The PDK used here is IHP SG13G2 with a modified .lib file: the timing, capacitance and power values were changed, while the .lef, .gds and wire RC files are unchanged. All results below are for the modified .lib, and differ from what the original PDK gives.

File: src/rtl/sm_extreme_tracker.sv
// Streaming max/min tracker for sign-magnitude samples over a valid/ready frame.
// Reports frame max, min, index of the first max and a saturating beat count.

module sm_ge #(
  parameter int N = 8
) (
  input  logic [N-1:0] i_a,
  input  logic [N-1:0] i_b,
  output logic         o_ge
);
  logic         w_sa;
  logic         w_sb;
  logic [N-2:0] w_ma;
  logic [N-2:0] w_mb;

  assign w_sa = i_a[N-1];
  assign w_sb = i_b[N-1];
  assign w_ma = i_a[N-2:0];
  assign w_mb = i_b[N-2:0];

  // NOTE: o_ge gets a default before the branches so no path leaves it unassigned (no latch).
  always_comb begin
    o_ge = 1'b0;
    case ({w_sa, w_sb})
      2'b00:   o_ge = (w_ma >= w_mb);
      2'b01:   o_ge = 1'b1;
      2'b10:   o_ge = 1'b0;
      default: o_ge = (w_ma <= w_mb);  // both negative: larger magnitude is smaller
    endcase
  end
endmodule

module sm_extreme_tracker #(
  parameter int N     = 8,
  parameter int CNT_W = 8
) (
  input  logic             i_clk,
  input  logic             i_rst_n,
  input  logic             i_valid,
  output logic             o_ready,
  input  logic [N-1:0]     i_data,
  input  logic             i_last,
  output logic             o_valid,
  input  logic             i_ready,
  output logic [N-1:0]     o_max,
  output logic [N-1:0]     o_min,
  output logic [CNT_W-1:0] o_max_idx,
  output logic [CNT_W-1:0] o_count,
  output logic             o_ovf
);
  typedef enum logic [1:0] {
    IDLE  = 2'd0,
    ACCUM = 2'd1,
    DONE  = 2'd2
  } state_t;

  localparam logic [CNT_W-1:0] CNT_SAT = '1;

  state_t           r_state;
  logic [1:0]       r_rst_sync;
  logic             r_ready;
  logic             r_valid;
  logic [N-1:0]     r_max;
  logic [N-1:0]     r_min;
  logic [CNT_W-1:0] r_max_idx;
  logic [CNT_W-1:0] r_count;
  logic             r_ovf;

  logic             w_rst_n;
  logic             w_beat;
  logic             w_max_ge;
  logic             w_data_ge_min;

  // Reset asserts asynchronously but releases two clocks later, in step with i_clk.
  always_ff @(posedge i_clk or negedge i_rst_n) begin
    if (!i_rst_n) r_rst_sync <= 2'b00;
    else          r_rst_sync <= {r_rst_sync[0], 1'b1};
  end
  assign w_rst_n = r_rst_sync[1];

  assign w_beat = i_valid & r_ready;

  sm_ge #(.N(N)) u_ge_max (
    .i_a  (r_max),
    .i_b  (i_data),
    .o_ge (w_max_ge)
  );

  sm_ge #(.N(N)) u_ge_min (
    .i_a  (i_data),
    .i_b  (r_min),
    .o_ge (w_data_ge_min)
  );

  // NOTE: all state here uses non-blocking assignments so every register samples pre-edge values.
  always_ff @(posedge i_clk or negedge w_rst_n) begin
    if (!w_rst_n) begin
      r_state   <= IDLE;
      r_ready   <= 1'b1;
      r_valid   <= 1'b0;
      r_max     <= '0;
      r_min     <= '0;
      r_max_idx <= '0;
      r_count   <= '0;
      r_ovf     <= 1'b0;
    end else begin
      case (r_state)
        IDLE: begin
          if (w_beat) begin
            r_max     <= i_data;
            r_min     <= i_data;
            r_max_idx <= '0;
            r_count   <= {{(CNT_W-1){1'b0}}, 1'b1};
            r_ovf     <= 1'b0;
            if (i_last) begin
              r_state <= DONE;
              r_ready <= 1'b0;
              r_valid <= 1'b1;
            end else begin
              r_state <= ACCUM;
            end
          end
        end
        ACCUM: begin
          if (w_beat) begin
            if (!w_max_ge) begin
              r_max     <= i_data;
              r_max_idx <= r_count;
            end
            if (!w_data_ge_min) r_min <= i_data;
            if (r_count == CNT_SAT) r_ovf   <= 1'b1;
            else                    r_count <= r_count + 1'b1;
            if (i_last) begin
              r_state <= DONE;
              r_ready <= 1'b0;
              r_valid <= 1'b1;
            end
          end
        end
        DONE: begin
          if (i_ready) begin
            r_state <= IDLE;
            r_ready <= 1'b1;
            r_valid <= 1'b0;
          end
        end
        default: begin
          r_state <= IDLE;
          r_ready <= 1'b1;
          r_valid <= 1'b0;
        end
      endcase
    end
  end

  assign o_ready   = r_ready;
  assign o_valid   = r_valid;
  assign o_max     = r_max;
  assign o_min     = r_min;
  assign o_max_idx = r_max_idx;
  assign o_count   = r_count;
  assign o_ovf     = r_ovf;
endmodule
File: config.mk
export PLATFORM = ihp-sg13g2
export DESIGN_NAME = sm_extreme_tracker
export DESIGN_NICKNAME = d
export VERILOG_FILES = /design/src/rtl/sm_extreme_tracker.sv
export SDC_FILE = /design/constraint.sdc
export NUM_CORES = 1
export LEC_CHECK = 0
export ABC_CLOCK_PERIOD_IN_PS = 1300
export BUFFER_PORTS_ARGS = -buffer_cell sg13g2_buf_2
export CAP_MARGIN = 30
export CORE_ASPECT_RATIO = 1.75
export CORE_MARGIN = 30
export CORE_UTILIZATION = 50
export CTS_BUF_LIST = sg13g2_buf_8
export CTS_CLUSTER_DIAMETER = 200
export CTS_CLUSTER_SIZE = 5
export DETAILED_ROUTE_END_ITERATION = 12
export GPL_ROUTABILITY_DRIVEN = 0
export GPL_TIMING_DRIVEN = 0
export LIB_FILES = /design/modified/sg13g2_stdcell_typ_1p20V_25C.lib
export PLACE_DENSITY = 0.83
export SYNTH_ARGS = -nofsm -noshare
export SYNTH_HDL_FRONTEND = slang
export SYNTH_HIERARCHICAL = 1
export SYNTH_SLANG_ARGS = --single-unit
File: constraint.sdc
create_clock -name i_clk -period 1.3 [get_ports i_clk]
set_input_delay 0.195 -clock i_clk [delete_from_list [all_inputs] [get_ports i_clk]]
set_output_delay 0.195 -clock i_clk [all_outputs]
set_load 0.01 [all_outputs]
File: ihp-sg13g2_excerpts/config.mk
# From ihp-sg13g2/config.mk (excerpt)
# A value set with ?= is a default, which the design's own settings replace.
export DONT_USE_CELLS += \
sg13g2_lgcp_1 \
sg13g2_sighold \
sg13g2_slgcp_1 \
sg13g2_dfrbp_2
export CORE_MARGIN ?= 17.5
export PLACE_DENSITY ?= 0.65
export MIN_ROUTING_LAYER    ?= Metal2
export MAX_ROUTING_LAYER    ?= Metal5
File: ihp-sg13g2_excerpts/tech.lef
# From ihp-sg13g2/lef/sg13g2_tech.lef (excerpt)
LAYER Metal2
  TYPE ROUTING ;
  DIRECTION VERTICAL ;
  PITCH 0.48 ;
  WIDTH 0.20 ;
END Metal2
LAYER Metal3
  TYPE ROUTING ;
  DIRECTION HORIZONTAL ;
  PITCH 0.42 ;
  WIDTH 0.20 ;
END Metal3
LAYER Metal4
  TYPE ROUTING ;
  DIRECTION VERTICAL ;
  PITCH 0.48 ;
  WIDTH 0.20 ;
END Metal4
LAYER Metal5
  TYPE ROUTING ;
  DIRECTION HORIZONTAL ;
  PITCH 0.42 ;
  WIDTH 0.20 ;
END Metal5
# From ihp-sg13g2/lef/sg13g2_stdcell.lef (excerpt)
SITE CoreSite
  CLASS CORE ;
  SIZE 0.48 BY 3.78 ;
END CoreSite
File: ihp-sg13g2_excerpts/setRC.tcl
# From ihp-sg13g2/setRC.tcl (excerpt)
# Resistance in kohm and capacitance in pF, per um of wire. Final timing uses extracted values instead.
set_layer_rc -layer Metal2 -resistance 2.53519E-03 -capacitance 1.69121E-04
set_layer_rc -layer Metal3 -resistance 1.54329E-03 -capacitance 1.82832E-04
set_layer_rc -layer Metal4 -resistance 6.31424E-04 -capacitance 1.66454E-04
set_layer_rc -layer Metal5 -resistance 6.84051E-04 -capacitance 8.57431E-05
set_wire_rc -signal -resistance 2.07259E-03 -capacitance 1.73072E-04
set_wire_rc -clock -resistance 2.48603E-03 -capacitance 1.44812E-04
File: ihp-sg13g2_excerpts/modified/cells.lib
/* Modified .lib (not the original IHP SG13G2 values) */
/* An excerpt, not the whole library; the values are the modified ones that the flow read. Cells:
   for some kinds of gate, the type with the most total area after synthesis of run 1. Some cells of
   the worst setup path after layout of run 1 are included. Some of that path's arcs have their
   delay table, with only the index points near the path's slews and loads. Of an arc's conditions,
   only those that set its delay on the path are kept. The other tables are samples, cut to their
   first index points. Other cells, attributes and tables are omitted. */
/* /design/modified/sg13g2_stdcell_typ_1p20V_25C.lib (modified) */
library (sg13g2_stdcell_typ_1p20V_25C) {
  delay_model : table_lookup;
  capacitive_load_unit (1,pf);
  leakage_power_unit : "1pW";
  time_unit : "1ns";
  voltage_unit : "1V";
  nom_voltage : 1.2;
  power_lut_template (POWER_7x7ds1) {
    variable_1 : input_transition_time;
    variable_2 : total_output_net_capacitance;
  }
  lu_table_template (TIMING_DELAY_7x7ds1) {
    variable_1 : input_net_transition;
    variable_2 : total_output_net_capacitance;
  }
  power_lut_template (passive_POWER_7x1ds1) {
    variable_1 : input_transition_time;
  }
  cell (sg13g2_a221oi_1) {
    area : 14.5152;
    cell_leakage_power : 277.827;
    pin (Y) {
      direction : "output";
      function : "!((A1*A2)+(B1*B2)+C1)";
      timing () {
        related_pin : "B1";
        timing_sense : negative_unate;
        timing_type : combinational;
        when : "(A1 * !A2 * B2 * !C1)";
        cell_rise (TIMING_DELAY_7x7ds1) {
          index_1 ("0.0186, 0.0966");
          index_2 ("0.001, 0.0234");
          values ( \
            "0.069668, 0.216249", \
            "0.0891366, 0.237944" \
          );
        }
      }
    }
    pin (A1) {
      direction : "input";
      capacitance : 0.00269956;
    }
    pin (A2) {
      direction : "input";
      capacitance : 0.00273225;
    }
    pin (B1) {
      direction : "input";
      capacitance : 0.00266132;
    }
    pin (B2) {
      direction : "input";
      capacitance : 0.00274874;
    }
    pin (C1) {
      direction : "input";
      capacitance : 0.00259887;
    }
  }
  cell (sg13g2_and4_1) {
    area : 14.5152;
    cell_leakage_power : 176.214;
    pin (X) {
      direction : "output";
      function : "(A*B*C*D)";
      timing () {
        related_pin : "A";
        timing_sense : positive_unate;
        timing_type : combinational;
        cell_rise (TIMING_DELAY_7x7ds1) {
          index_1 ("0.0186, 0.0966");
          index_2 ("0.001, 0.0234, 0.039");
          values ( \
            "0.0853373, 0.147487, 0.181663", \
            "0.107895, 0.17056, 0.204675" \
          );
        }
      }
    }
    pin (A) {
      direction : "input";
      capacitance : 0.00227498;
    }
    pin (B) {
      direction : "input";
      capacitance : 0.00239596;
    }
    pin (C) {
      direction : "input";
      capacitance : 0.00239154;
    }
    pin (D) {
      direction : "input";
      capacitance : 0.00239918;
    }
  }
  cell (sg13g2_buf_8) {
    area : 23.5872;
    cell_leakage_power : 879.716;
    pin (X) {
      direction : "output";
      function : "A";
      timing () {
        related_pin : "A";
        timing_sense : positive_unate;
        timing_type : combinational;
        cell_rise (TIMING_DELAY_7x7ds1) {
          index_1 ("0.0186, 0.0966");
          index_2 ("0.001, 0.1872");
          values ( \
            "0.0413441, 0.0952461", \
            "0.0693221, 0.124094" \
          );
        }
      }
    }
    pin (A) {
      direction : "input";
      capacitance : 0.00925104;
    }
  }
  cell (sg13g2_dfrbpq_1) {
    area : 48.9888;
    cell_leakage_power : 1092.5;
    pin (Q) {
      direction : "output";
      function : "IQ";
      timing () {
        related_pin : "CLK";
        timing_sense : non_unate;
        timing_type : rising_edge;
        cell_rise (TIMING_DELAY_7x7ds1) {
          index_1 ("0.0186, 0.0966");
          index_2 ("0.001, 0.0234");
          values ( \
            "0.117234, 0.166167", \
            "0.145412, 0.194776" \
          );
        }
      }
    }
    pin (CLK) {
      direction : "input";
      capacitance : 0.0034898;
      internal_power () {
        rise_power (passive_POWER_7x1ds1) {
          index_1 ("0.0186, 0.0966, 0.174");
          values ( \
            "0.0110468, 0.0106605, 0.0106869" \
          );
        }
      }
    }
    pin (D) {
      direction : "input";
      capacitance : 0.00178872;
    }
    pin (RESET_B) {
      direction : "input";
      capacitance : 0.00640919;
    }
    ff (IQ,IQN) {
      clear : "RESET_B'";
      clocked_on : "CLK";
      next_state : "D";
    }
  }
  cell (sg13g2_inv_1) {
    area : 5.4432;
    cell_leakage_power : 68.6735;
    pin (Y) {
      direction : "output";
      function : "!(A)";
      timing () {
        related_pin : "A";
        timing_sense : negative_unate;
        timing_type : combinational;
        cell_rise (TIMING_DELAY_7x7ds1) {
          index_1 ("0.0186, 0.0966");
          index_2 ("0.001, 0.0234");
          values ( \
            "0.0224155, 0.0925376", \
            "0.0434184, 0.138843" \
          );
        }
      }
    }
    pin (A) {
      direction : "input";
      capacitance : 0.00252336;
    }
  }
  cell (sg13g2_mux2_1) {
    area : 18.144;
    cell_leakage_power : 443.41;
    pin (X) {
      direction : "output";
      function : "(!S*A0)+(S*A1)";
      timing () {
        related_pin : "S";
        timing_sense : negative_unate;
        timing_type : combinational;
        when : "(A0 * !A1)";
        cell_fall (TIMING_DELAY_7x7ds1) {
          index_1 ("0.0186, 0.0966");
          index_2 ("0.001, 0.0234");
          values ( \
            "0.151082, 0.223106", \
            "0.187471, 0.259417" \
          );
        }
      }
      internal_power () {
        related_pin : "S";
        rise_power (POWER_7x7ds1) {
          index_1 ("0.0186, 0.0966");
          index_2 ("0.001, 0.0234, 0.039");
          values ( \
            "0.010166, 0.0105923, 0.0106231", \
            "0.0100637, 0.0104683, 0.0105337" \
          );
        }
      }
    }
    pin (A0) {
      direction : "input";
      capacitance : 0.00247469;
    }
    pin (A1) {
      direction : "input";
      capacitance : 0.0025673;
    }
    pin (S) {
      direction : "input";
      capacitance : 0.00449478;
    }
  }
  cell (sg13g2_nand2_1) {
    area : 7.2576;
    cell_leakage_power : 147.055;
    pin (Y) {
      direction : "output";
      function : "!(A*B)";
      timing () {
        related_pin : "A";
        timing_sense : negative_unate;
        timing_type : combinational;
        cell_fall (TIMING_DELAY_7x7ds1) {
          index_1 ("0.0186, 0.0966, 0.174");
          index_2 ("0.001, 0.0234, 0.039");
          values ( \
            "0.0268329, 0.110486, 0.167216", \
            "0.0471088, 0.147383, 0.204858", \
            "0.0585377, 0.179066, 0.240469" \
          );
        }
      }
      internal_power () {
        related_pin : "B";
        rise_power (POWER_7x7ds1) {
          index_1 ("0.0186, 0.0966");
          index_2 ("0.001, 0.0234");
          values ( \
            "0.00276214, 0.00297105", \
            "0.00254612, 0.00277829" \
          );
        }
      }
    }
    pin (A) {
      direction : "input";
      capacitance : 0.00343426;
    }
    pin (B) {
      direction : "input";
      capacitance : 0.00354396;
    }
  }
  cell (sg13g2_nand3_1) {
    area : 9.072;
    pin (Y) {
      direction : "output";
      function : "!(A*B*C)";
      timing () {
        related_pin : "C";
        timing_sense : negative_unate;
        timing_type : combinational;
        cell_rise (TIMING_DELAY_7x7ds1) {
          index_1 ("0.0186, 0.0966");
          index_2 ("0.001, 0.0234");
          values ( \
            "0.0279341, 0.0853457", \
            "0.0549607, 0.124237" \
          );
        }
      }
    }
    pin (A) {
      direction : "input";
      capacitance : 0.00342693;
    }
    pin (B) {
      direction : "input";
      capacitance : 0.00358129;
    }
    pin (C) {
      direction : "input";
      capacitance : 0.00354521;
    }
  }
  cell (sg13g2_nor2b_1) {
    area : 9.072;
    cell_leakage_power : 157.612;
    pin (Y) {
      direction : "output";
      function : "!(A+!B_N)";
    }
    pin (A) {
      direction : "input";
      capacitance : 0.00365435;
    }
    pin (B_N) {
      direction : "input";
      capacitance : 0.00283241;
    }
  }
  cell (sg13g2_nor4_1) {
    area : 10.8864;
    pin (Y) {
      direction : "output";
      function : "!(A+B+C+D)";
      timing () {
        related_pin : "C";
        timing_sense : negative_unate;
        timing_type : combinational;
        cell_fall (TIMING_DELAY_7x7ds1) {
          index_1 ("0.0966, 0.174");
          index_2 ("0.001, 0.0234");
          values ( \
            "0.0355108, 0.0767022", \
            "0.0457549, 0.0984192" \
          );
        }
      }
    }
    pin (A) {
      direction : "input";
      capacitance : 0.00373344;
    }
    pin (B) {
      direction : "input";
      capacitance : 0.00375375;
    }
    pin (C) {
      direction : "input";
      capacitance : 0.00371541;
    }
    pin (D) {
      direction : "input";
      capacitance : 0.00354074;
    }
  }
  cell (sg13g2_o21ai_1) {
    area : 9.072;
    cell_leakage_power : 206.423;
    pin (Y) {
      direction : "output";
      function : "!((A1+A2)*B1)";
      timing () {
        related_pin : "A1";
        timing_sense : negative_unate;
        timing_type : combinational;
        cell_rise (TIMING_DELAY_7x7ds1) {
          index_1 ("0.0186, 0.0966");
          index_2 ("0.001, 0.0234");
          values ( \
            "0.0588205, 0.196792", \
            "0.0839065, 0.225308" \
          );
        }
      }
    }
    pin (A1) {
      direction : "input";
      capacitance : 0.00310183;
    }
    pin (A2) {
      direction : "input";
      capacitance : 0.00307335;
    }
    pin (B1) {
      direction : "input";
      capacitance : 0.00295286;
    }
  }
  cell (sg13g2_or3_2) {
    area : 14.5152;
    cell_leakage_power : 250.466;
    pin (X) {
      direction : "output";
      function : "(A+B+C)";
      timing () {
        related_pin : "A";
        timing_sense : positive_unate;
        timing_type : combinational;
        cell_rise (TIMING_DELAY_7x7ds1) {
          index_1 ("0.0186, 0.0966, 0.174");
          index_2 ("0.001, 0.0468");
          values ( \
            "0.0461706, 0.0918381", \
            "0.0733119, 0.119418", \
            "0.0927576, 0.140121" \
          );
        }
      }
    }
    pin (A) {
      direction : "input";
      capacitance : 0.0028184;
    }
    pin (B) {
      direction : "input";
      capacitance : 0.00274848;
    }
    pin (C) {
      direction : "input";
      capacitance : 0.00261241;
    }
  }
  cell (sg13g2_tiehi) {
    area : 7.2576;
    cell_leakage_power : 89.4218;
    pin (L_HI) {
      direction : "output";
      function : "1";
    }
  }
  cell (sg13g2_xnor2_1) {
    area : 14.5152;
    cell_leakage_power : 389.534;
    pin (Y) {
      direction : "output";
      function : "!(A^B)";
      timing () {
        related_pin : "A";
        timing_sense : non_unate;
        timing_type : combinational;
        cell_rise (TIMING_DELAY_7x7ds1) {
          index_1 ("0.0186, 0.0966, 0.174");
          index_2 ("0.001, 0.0234, 0.039");
          values ( \
            "0.0375333, 0.128626, 0.190679", \
            "0.0565371, 0.150822, 0.213127", \
            "0.0683426, 0.169993, 0.232836" \
          );
        }
      }
    }
    pin (A) {
      direction : "input";
      capacitance : 0.00567801;
    }
    pin (B) {
      direction : "input";
      capacitance : 0.00513919;
    }
  }
}
The following results are with the modified .lib, not the original.
==> After elaboration in Yosys (flattened, before gate mapping) <==
Index checks and enable logic that the tools add are counted.
{ "word_totals": {"regBits": 39, "input_bits": 13, "output_inout_bits": 35, "word_cells": 78} }
{ "op_classes": {"addsub": 1, "order_cmp": 4, "n_eq_ne": 17, "muxes": 35, "bitwise": 1, "n_reduce_logical": 11} }
{ "ops": {"columns": ["operator", "count"], "rows": [
  ["$mux 8", 11],
  ["$pmux 8 s2", 4],
  ["$reduce_and 4->1", 5],
  ["$ne 2x2->1 const B", 8],
  ["$ge 7x7->1", 2],
  ["$le 7x7->1", 2],
  ["$mux 2", 5],
  ["$mux 1", 9],
  ["$add 8x1->8 const B", 1],
  ["$eq 8x8->1 const B", 1],
  ["$eq 2x1->1 const B", 3],
  ["$eq 2x2->1 const B", 3],
  ["$logic_not 2->1", 3],
  ["$pmux 1 s2", 3],
  ["$pmux 1 s3", 2],
  ["$pmux 2 s3", 1],
  ["$ne 2x1->1 const B", 2],
  ["$reduce_and 3->1", 1],
  ["$reduce_bool 2->1", 1],
  ["$reduce_or 2->1", 1],
  ["$and 1x1->1", 1]
]} }

==> Longest topological paths before layout <==
Gate-level depths: netlist of run 1.
{ "depth": {"word_depth": 5, "ltp_mapped": 11, "ltp_nobuf": 9} }

==> Cells and area by module <==
The synthesis of run 1 kept the hierarchy.
{ "by_module_without_submodules": {"columns": ["mod", "instances", "cells_per_inst", "area_each_um2", "seq_area_each_um2"], "rows": [
  ["sm_extreme_tracker", 1, 145, 3022.7, 1910.6],
  ["sm_ge", 2, 30, 319.3, 0.0]
]} }

==> Worst setup path after synthesis of run 1 <==
No wires, ideal clock.
{ "synth_timing": {"kind": "input port to flip-flop", "start": "in i_data[6]", "end": "reg r_max[0], in the netlist o_max[0]", "setup_ns": 0.093, "t_arrival_ns": 0.990, "required_ns": 1.207, "slack_ns": 0.218, "path_stages": 10, "n_path_buf": 2, "path_cell_list": "xnor2_1 nand4_1 nor4_2 nor4_1 a221oi_1 nand2_1 nand3_1 buf_4 buf_8 mux2_1"} }
{ "synth_between": {"elab_chain_len": 4, "elab_cells_between_ends": 5, "classes_between": "order compare (2); eq/ne (1); mux (1); reduce/logical (1)"} }
{ "synth_lines": {"columns": ["element", "line", "text"], "rows": [
  ["start, declared", "41", "input logic [N-1:0] i_data,"],
  ["$le 7x7->1 or $ge 7x7->1 (tied branches)", "28, 25", null],
  ["$pmux 1 s3 *", "24", "case ({w_sa, w_sb})"],
  ["via w_max_ge", "71", "logic w_max_ge;"],
  ["$ne 2x2->1 (no source line) *", null, null],
  ["$reduce_and 4->1 (no source line) *", null, null],
  ["end signal, assigned", "110", "r_max <= i_data;"],
  ["end signal, assigned", "127", "r_max <= i_data;"],
  ["end, declared", "63", "logic [N-1:0] r_max;"]
]} }
The timed path passes the listed nets; every way through them passes the cells marked *.
A chain may end at the register's enable or synchronous reset.

==> Worst setup path in the final report of run 1 <==
{ "layout_timing": {"start": "in i_data[3]", "end": "reg r_max[1], in the netlist o_max[1]"} }
The elaborated chain is that of the path after synthesis.

==> The excerpt's cells in the synthesized netlist of run 1 <==
{ "synth_cells_by_type": {"columns": ["cell_type", "count", "area_um2"], "rows": [
  ["dfrbpq_1", 39, 1910.6],
  ["mux2_1", 16, 290.3],
  ["nand2_1", 25, 181.4],
  ["a221oi_1", 9, 130.6],
  ["o21ai_1", 13, 117.9],
  ["inv_1", 12, 65.3],
  ["nor2b_1", 7, 63.5],
  ["and4_1", 4, 58.1],
  ["xnor2_1", 4, 58.1],
  ["buf_8", 2, 47.2],
  ["nand3_1", 5, 45.4],
  ["or3_2", 2, 29.0],
  ["nor4_1", 2, 21.8],
  ["tiehi", 1, 7.3],
  ["types not in the excerpt (17)", 64, 634.9],
  ["total", 205, 3661.3]
]} }

==> Slew, load and delay along the final worst setup path of run 1 <==
Extracted parasitics: loads include the wires, and delays are computed at the effective capacitance, not at the whole load.
{ "layout_path_start": {"kind": "input port to flip-flop", "port_arrival_ns": 0.1950} }
{ "layout_arcs": {"columns": ["cell_type", "arc", "edges", "wire_delay_in_ns", "in_slew_ns", "load_cap_pF", "cell_delay_ns", "out_arrival_ns"], "rows": [
  ["buf_2", "A -> X", "fall -> fall", 0.0001, 0.0002, 0.0264, 0.0637, 0.2588],
  ["nand2b_1", "A_N -> Y", "fall -> fall", 0.0004, 0.0383, 0.0099, 0.0968, 0.3561],
  ["nand2b_1", "A_N -> Y", "fall -> fall", 0.0001, 0.0619, 0.0045, 0.0851, 0.4412],
  ["a221oi_1", "B1 -> Y", "fall -> rise", 0.0000, 0.0379, 0.0100, 0.1337, 0.5750],
  ["nor4_1", "C -> Y", "rise -> fall", 0.0001, 0.1367, 0.0040, 0.0470, 0.6221],
  ["a221oi_1", "B1 -> Y", "fall -> rise", 0.0000, 0.0291, 0.0100, 0.1312, 0.7534],
  ["nand2_1", "A -> Y", "rise -> fall", 0.0002, 0.1361, 0.0040, 0.0678, 0.8214],
  ["nand3_1", "C -> Y", "fall -> rise", 0.0000, 0.0485, 0.0048, 0.0488, 0.8702],
  ["buf_4", "A -> X", "rise -> rise", 0.0000, 0.0391, 0.0347, 0.0808, 0.9510],
  ["buf_8", "A -> X", "rise -> rise", 0.0005, 0.0371, 0.0232, 0.0544, 1.0058],
  ["buf_8", "A -> X", "rise -> rise", 0.0003, 0.0188, 0.0494, 0.0552, 1.0613],
  ["mux2_1", "S -> X", "rise -> fall", 0.0008, 0.0270, 0.0058, 0.1704, 1.2324]
]} }
{ "layout_capture": {"t_arrival_ns": 1.2325, "required_ns": 1.3320, "slack_ns": 0.0995} }

The following results are with the modified .lib, not the original.
==> flow_summary.yaml, run 1 <==
global_routing:
  grt.total_usage_pct: 5.013
  grt_overflow: 0
  grt_pass1_wl_um: 11740
  first_global_vias: 1703
  grt_start_max_net_pins: 9
  antenna_found_initial: 0
yosys:
  synth_area_leaders: "sg13g2_dfrbpq_1 52%, sg13g2_mux2_1 7.9%, sg13g2_nand2_1 5.0%"
  synth_warn: 5
  syn-cell-area_sq_um: 3661
  synth_top_cell_area_share_pct: 52.18
  seq_area_frac_synth_pct: 52.18
  synth_nets: 218
  synthDominantAreaCellType: "sg13g2_dfrbpq_1"
  distinct_cell_type_count_after_synthesis: 31
  netlist_instances: 205
  mapped_avg_cell_area_sq_um: 17.86
  yosys_register_bits: 39
critical_path:
  timing.critical_path.fanout_max: 8
  worstSetupStartpointType: "input pin"
  worst-path-buf-inv: 4
  worstSetupEndpointType: "flop"
  critPathKind: "input pin to flop"
  crit_path_cell_trace: "buf_2, nand2b_1, nand2b_1, a221oi_1, nor4_1, a221oi_1, nand2_1, nand3_1, buf_4, buf_8, buf_8, mux2_1"
  slowest_delay_ns: 0.17
  crit_arrival_ns: 1.23
  cp.required_ns: 1.33
  crit_family: "simple AND/OR/NAND/NOR gates"
  critical-path-slowest-cell: "sg13g2_mux2_1"
layout:
  fill_cells: 365
  mostFrequentLayoutCells: "51 x sg13g2_buf_2, 36 x sg13g2_dfrbpq_1, 25 x sg13g2_nand2_1"
  seqCellArea_sq_um: 1916
  area_of_combinational_cells_with_multiple_inputs_sq_um: 1589
  layout.core_utilization_pct: 63.05
  final_cells: 278
  nets: 292
  drive_above_1_share_pct: 26.62
  most_frequent_standard_cell_in_the_layout_excluding_fill_and_tap_cells: "sg13g2_buf_2"
  n_antenna_cell: 0
  area_growth_syn_to_layout_pct: 21.41
detailed_routing:
  first_iter_violations: 137
  avgRoutedWirePerCell_um: 27.15
  ant_nets: 0
  remaining_drc_errors: 0
  drt_pre_antenna_iters: 4
  via_per_inst: 6.209
  vias: 1726
  drt_wl_total_um: 7547
floorplan:
  die_h_um: 173.2
  io-pin-count: 48
  floorplan.die_area_sq_um: 21600
  design.core.area_sq_um: 7051
  x_dimension_of_the_die_um: 124.7
  nWellTaps: 0
  start_util_pct: 51.93
  placementRows: 29
power_and_ir_drop:
  powerDensity_nw_per_um2: 1088
  total_power_mw: 4.836
  leakage_nw: 299.8
  ir_drop_v: 0.01308
clocking:
  cts-htree-levels: 3
  worstSkewPairLatency_ns: 0.12
  cts_made_buffers: 9
  tritoncts_num_sinks: 39
  root_buffer: "sg13g2_buf_8"
  tritoncts: "done"
  clk_path_buf_depth: 2
  clkSlewWorstSetupHoldPaths_ns: 0.02
sta:
  clock.fmax_ghz: 0.8330
  final_setup_violations: 0
  min_period_over_period_pct: 92.35
  layout_min_cycle_time_ns: 1.201
  pins_over_their_fanout_limit: 0
  finalHoldViolCount: 0
  slew_violations: 0
  timing.max_slew.rel_slack_pct: 91.84
  rsz0062_at_grt: "false"
  whs_ns: 0.1458
  worstMarginPinSlew_ns: 0.2045
  final_setup_skew_ns: 0.001957
worst_hold_path:
  hold_class: "flop to flop"
place:
  place_hpwl_um: 6020
  place.detailed.instances: 262
  placement.io_buffers: 47
status:
  status: "finished, final reports clean"
job:
  cap_violations: 0
==> final cells by class <==
type,instances,area share (%)
flip-flops and latches,39,43.10
multi-input cells,147,35.76
plain buffers,6,2.000
repair buffers,63,12.61
clock inverters,1,0.1224
tie cells,1,0.1633
inverters,12,1.469
clock buffers,9,4.776
==> final timing paths <==
path / from / endpoint / slack, ns / depth (start not counted)
worst max-delay path: i_data[3] / o_max[1] / 0.1 / 12
worst min-delay path: r_rst_sync[0] / r_rst_sync[1] / 0.15 / 0
worst max register to register: o_max[5] / o_max[1] / 0.11 / 11
worst min register to register: r_rst_sync[0] / r_rst_sync[1] / 0.15 / 0
max in group asynchronous: r_rst_sync[1] / o_count[4] / 0.54 / 3
min in group asynchronous: i_rst_n / r_rst_sync[0] / 0.20 / 1
==> synthesized netlist by cell type (all sizes together) <==
master  count
inv        12
buf         6
and3        2
nand3       5
tiehi       1
and2        3
a21oi      10
mux2       16
xnor2       4
nor2b       8
a22oi       3
dfrbpq     39
or2         2
a221oi      9
nand4       3
nand3b      2
nand2b     16
and4        4
nand2      26
nor3        6
or3         2
o21ai      13
a21o        1
nor2        8
nor4        4
==> power by group <==
group          internal (mW)  total, mW  switching (mW)
sequential              2.20       2.47           0.273
clock                  0.573      0.921           0.348
combinational          0.826       1.45           0.620
==> flip-flops by register name (all words and copies together), names as in the netlist <==
register and flops:
o_valid 1, o_min 8, r_rst_sync 2, o_ovf 1, o_max 8, o_ready 1, r_state 2, o_count 8
o_max_idx 8
==> layer usage <==
| layer | part of all wire [%] | wire length (um) | global-route usage (%) | up-vias |
|---|---|---|---|---|
| Metal4 | 3.3 | 252 | 0 | 0 |
| Metal3 | 37 | 2818 | 6.391 | 46 |
| Metal2 | 59 | 4476 | 14.59 | 781 |
| Metal5 | 0 | 0 | 0 | - |
| Metal1 | - | - | - | 899 |
==> kinds of logic (layout without fill, tap and decap cells) <==
group	count (synthesis)	after routing	synth area share (%)
muxes	16	16	7.929
xor gates and xnor gates	4	4	1.586
and+or+nand+nor	91	91	23.39
other	1	1	0.1982
DFF	39	39	52.18
AOI/OAI and AO/OA	36	36	10.50
buffers and inverters	18	91	4.212
==> stage by stage <==
stage / setup WS [ns] / instance area (sq um) / TNS [ns]
6_report: 0.09947 / 4445 / 0
2_1_floorplan: 0.2180 / 3661 / 0
4_1_cts: 0.01108 / 4385 / 0
3_5_place_dp: -0.1983 / 4160 / -1.287
3_3_place_gp: -0.02191 / 4088 / -0.07320
5_1_grt: 0.02635 / 4445 / 0
==> repair_timing <==
action | CTS | global route
hold buffers | 0 | 0
pin swaps | 2 | 6
setup endpoints to repair | 5 | 10
setup buffers | 0 | 6
resized for setup | 2 | 5
No activity file was read; power rests on OpenSTA's default activity.
==> run 2, diff against run 1 <==
==> constraint.sdc (replaced) <==
create_clock -name i_clk -period 1.3 [get_ports i_clk]
set_input_delay 0.195 -clock i_clk [delete_from_list [all_inputs] [get_ports i_clk]]
set_output_delay 0.195 -clock i_clk [all_outputs]
set_load 0.1 [all_outputs]
The following results are with the modified .lib, not the original.
==> flow_summary.yaml, run 2 (synthesized netlist as in run 1, its figures left out) <==
status:
  status: "finished, final reports clean"
detailed_routing:
  vias: 1711
  first_iter_violations: 138
  remaining_drc_errors: 0
  drt_wl_total_um: 7708
  via_per_inst: 6.290
  wl_metal4_um: 174
  ant_nets: 0
  uppermost_signal_routing_layer_after_detailed_routing: "Metal5"
  wl_metal3_um: 2880
  metal2Wirelength_um: 4652
  avgRoutedWirePerCell_um: 28.34
  drt_pre_antenna_iters: 4
critical_path:
  worst-path-buf-inv: 4
  cp.required_ns: 1.33
  worstSetupStartpointType: "input pin"
  startpoint_of_the_worst_register_to_register_path: "o_max[6]"
  timing.critical_path.mode_cell: "sg13g2_buf_4"
  critPathKind: "input pin to flop"
  ff2ff_path_depth: 11
  timing.critical_path.from: "i_data[6]"
  reg2reg_slack_ns: 0.07
  crit_arrival_ns: 1.28
  worstReg2RegEnd: "o_max[0]"
  worstSetupEndpointType: "flop"
  critical-path-slowest-cell: "sg13g2_mux2_1"
  crit_family: "simple AND/OR/NAND/NOR gates"
  slowest_delay_ns: 0.18
  timing.critical_path.fanout_max: 8
  crit_path_cell_trace: "buf_2, xnor2_1, nand4_1, nor4_2, nor4_1, a221oi_1, nand2_1, nand3_1, buf_4, buf_8, buf_4, mux2_1"
floorplan:
  x_dimension_of_the_die_um: 124.7
  nWellTaps: 0
  placementRows: 29
  start_util_pct: 51.93
  io-pin-count: 48
  floorplan.die_area_sq_um: 21600
  die_h_um: 173.2
  design.core.area_sq_um: 7051
sta:
  slew_violations: 0
  final_setup_violations: 0
  timing.max_slew.rel_slack_pct: 91.49
  min_period_over_period_pct: 96.05
  post-route-worst-setup-slack_ns: 0.05132
  pins_over_their_fanout_limit: 0
  final_setup_skew_ns: 0.001896
  finalHoldViolCount: 0
  layout_min_cycle_time_ns: 1.249
  worstMarginPinSlew_ns: 0.2134
  clock.fmax_ghz: 0.8008
  rsz0062_at_grt: "true"
  whs_ns: 0.1450
worst_hold_path:
  hold-path-cell-count: 0
  min_from: "r_rst_sync[0]"
  hold_class: "flop to flop"
  hold-path-endpoint: "r_rst_sync[1]"
place:
  worst_case_setup_slack_after_placement_ns: -0.1723
  placement.io_buffers: 47
  place_hpwl_um: 6191
clocking:
  cts_setup_buffers: 0
  clkSlewWorstSetupHoldPaths_ns: 0.02
  root_buffer: "sg13g2_buf_8"
  tritoncts: "done"
  worstSkewPairLatency_ns: 0.12
  hold_buffers: 0
  cts-htree-levels: 3
  tritoncts_num_sinks: 39
  clk_path_buf_depth: 2
  cts_made_buffers: 9
layout:
  area_of_combinational_cells_with_multiple_inputs_sq_um: 1589
  mostFrequentLayoutCells: "51 x sg13g2_buf_2, 37 x sg13g2_dfrbpq_1, 25 x sg13g2_nand2_1"
  area_growth_syn_to_layout_pct: 19.92
  fill_cells: 382
  most_frequent_standard_cell_in_the_layout_excluding_fill_and_tap_cells: "sg13g2_buf_2"
  layout.core_utilization_pct: 62.27
  nets: 286
  n_antenna_cell: 0
  seqCellArea_sq_um: 1914
  drive_above_1_share_pct: 26.84
global_routing:
  grt.total_usage_pct: 5.027
  grt_overflow: 0
  antenna_found_initial: 0
  first_global_vias: 1693
  grt_start_max_net_pins: 9
  grt_pass1_wl_um: 11710
power_and_ir_drop:
  powerDensity_nw_per_um2: 1380
  ir_drop_v: 0.007975
  leakage_nw: 299.7
job:
  cap_violations: 0
## run 2: cell type report
cell class | instances | area share [%]
buffer | 6 | 2.025
clock buffer | 9 | 4.835
clock inverter | 1 | 0.1240
inverter | 12 | 1.488
multi-input combinational | 147 | 36.20
sequential | 39 | 43.59
tie | 1 | 0.1653
timing repair buffer | 57 | 11.57
## run 2: how the worst max path moves through the flow
stage / end / slack [ns] / depth (start not counted)
finish: o_max[0] / 0.05 / 12
floorplan: o_max[0] / 0.02 / 10
CTS: o_max[0] / 0.008 / 11
global route: o_max[0] / 0.0003 / 11
detailed placement: o_max[0] / -0.17 / 12
global placement: o_max[1] / 0.02 / 11
## run 2: through the flow
step | cell area [sq um] | cells | TNS (ns) | power (mW)
after detailed placement | 4164 | 262 | -1.147 | 5.161
after CTS | 4384 | 272 | 0 | 6.096
after global placement | 4091 | 252 | 0 | 5.095
after global routing | 4391 | 272 | 0 | 6.281
after floorplan | 3665 | 205 | 0 | 4.560
final | 4391 | 272 | 0 | 6.058
## run 2: what timing repair did
| action | CTS | global route |
|---|---|---|
| endpoints found under the hold margin | 0 | 0 |
| pin swaps | 0 | 3 |
| setup endpoints to repair | 4 | 8 |
| gates resized for setup | 1 | 2 |
## run 2: per-layer routing
layer,track usage (%),up-vias
Metal4,0,2
Metal1,-,891
Metal2,14.50,779
Metal3,6.505,39
Metal5,0,-
## run 2: power breakdown
part	switching, mW	internal (mW)
Combinational	1.85	0.819
Sequential	0.279	2.19
Clock	0.344	0.573
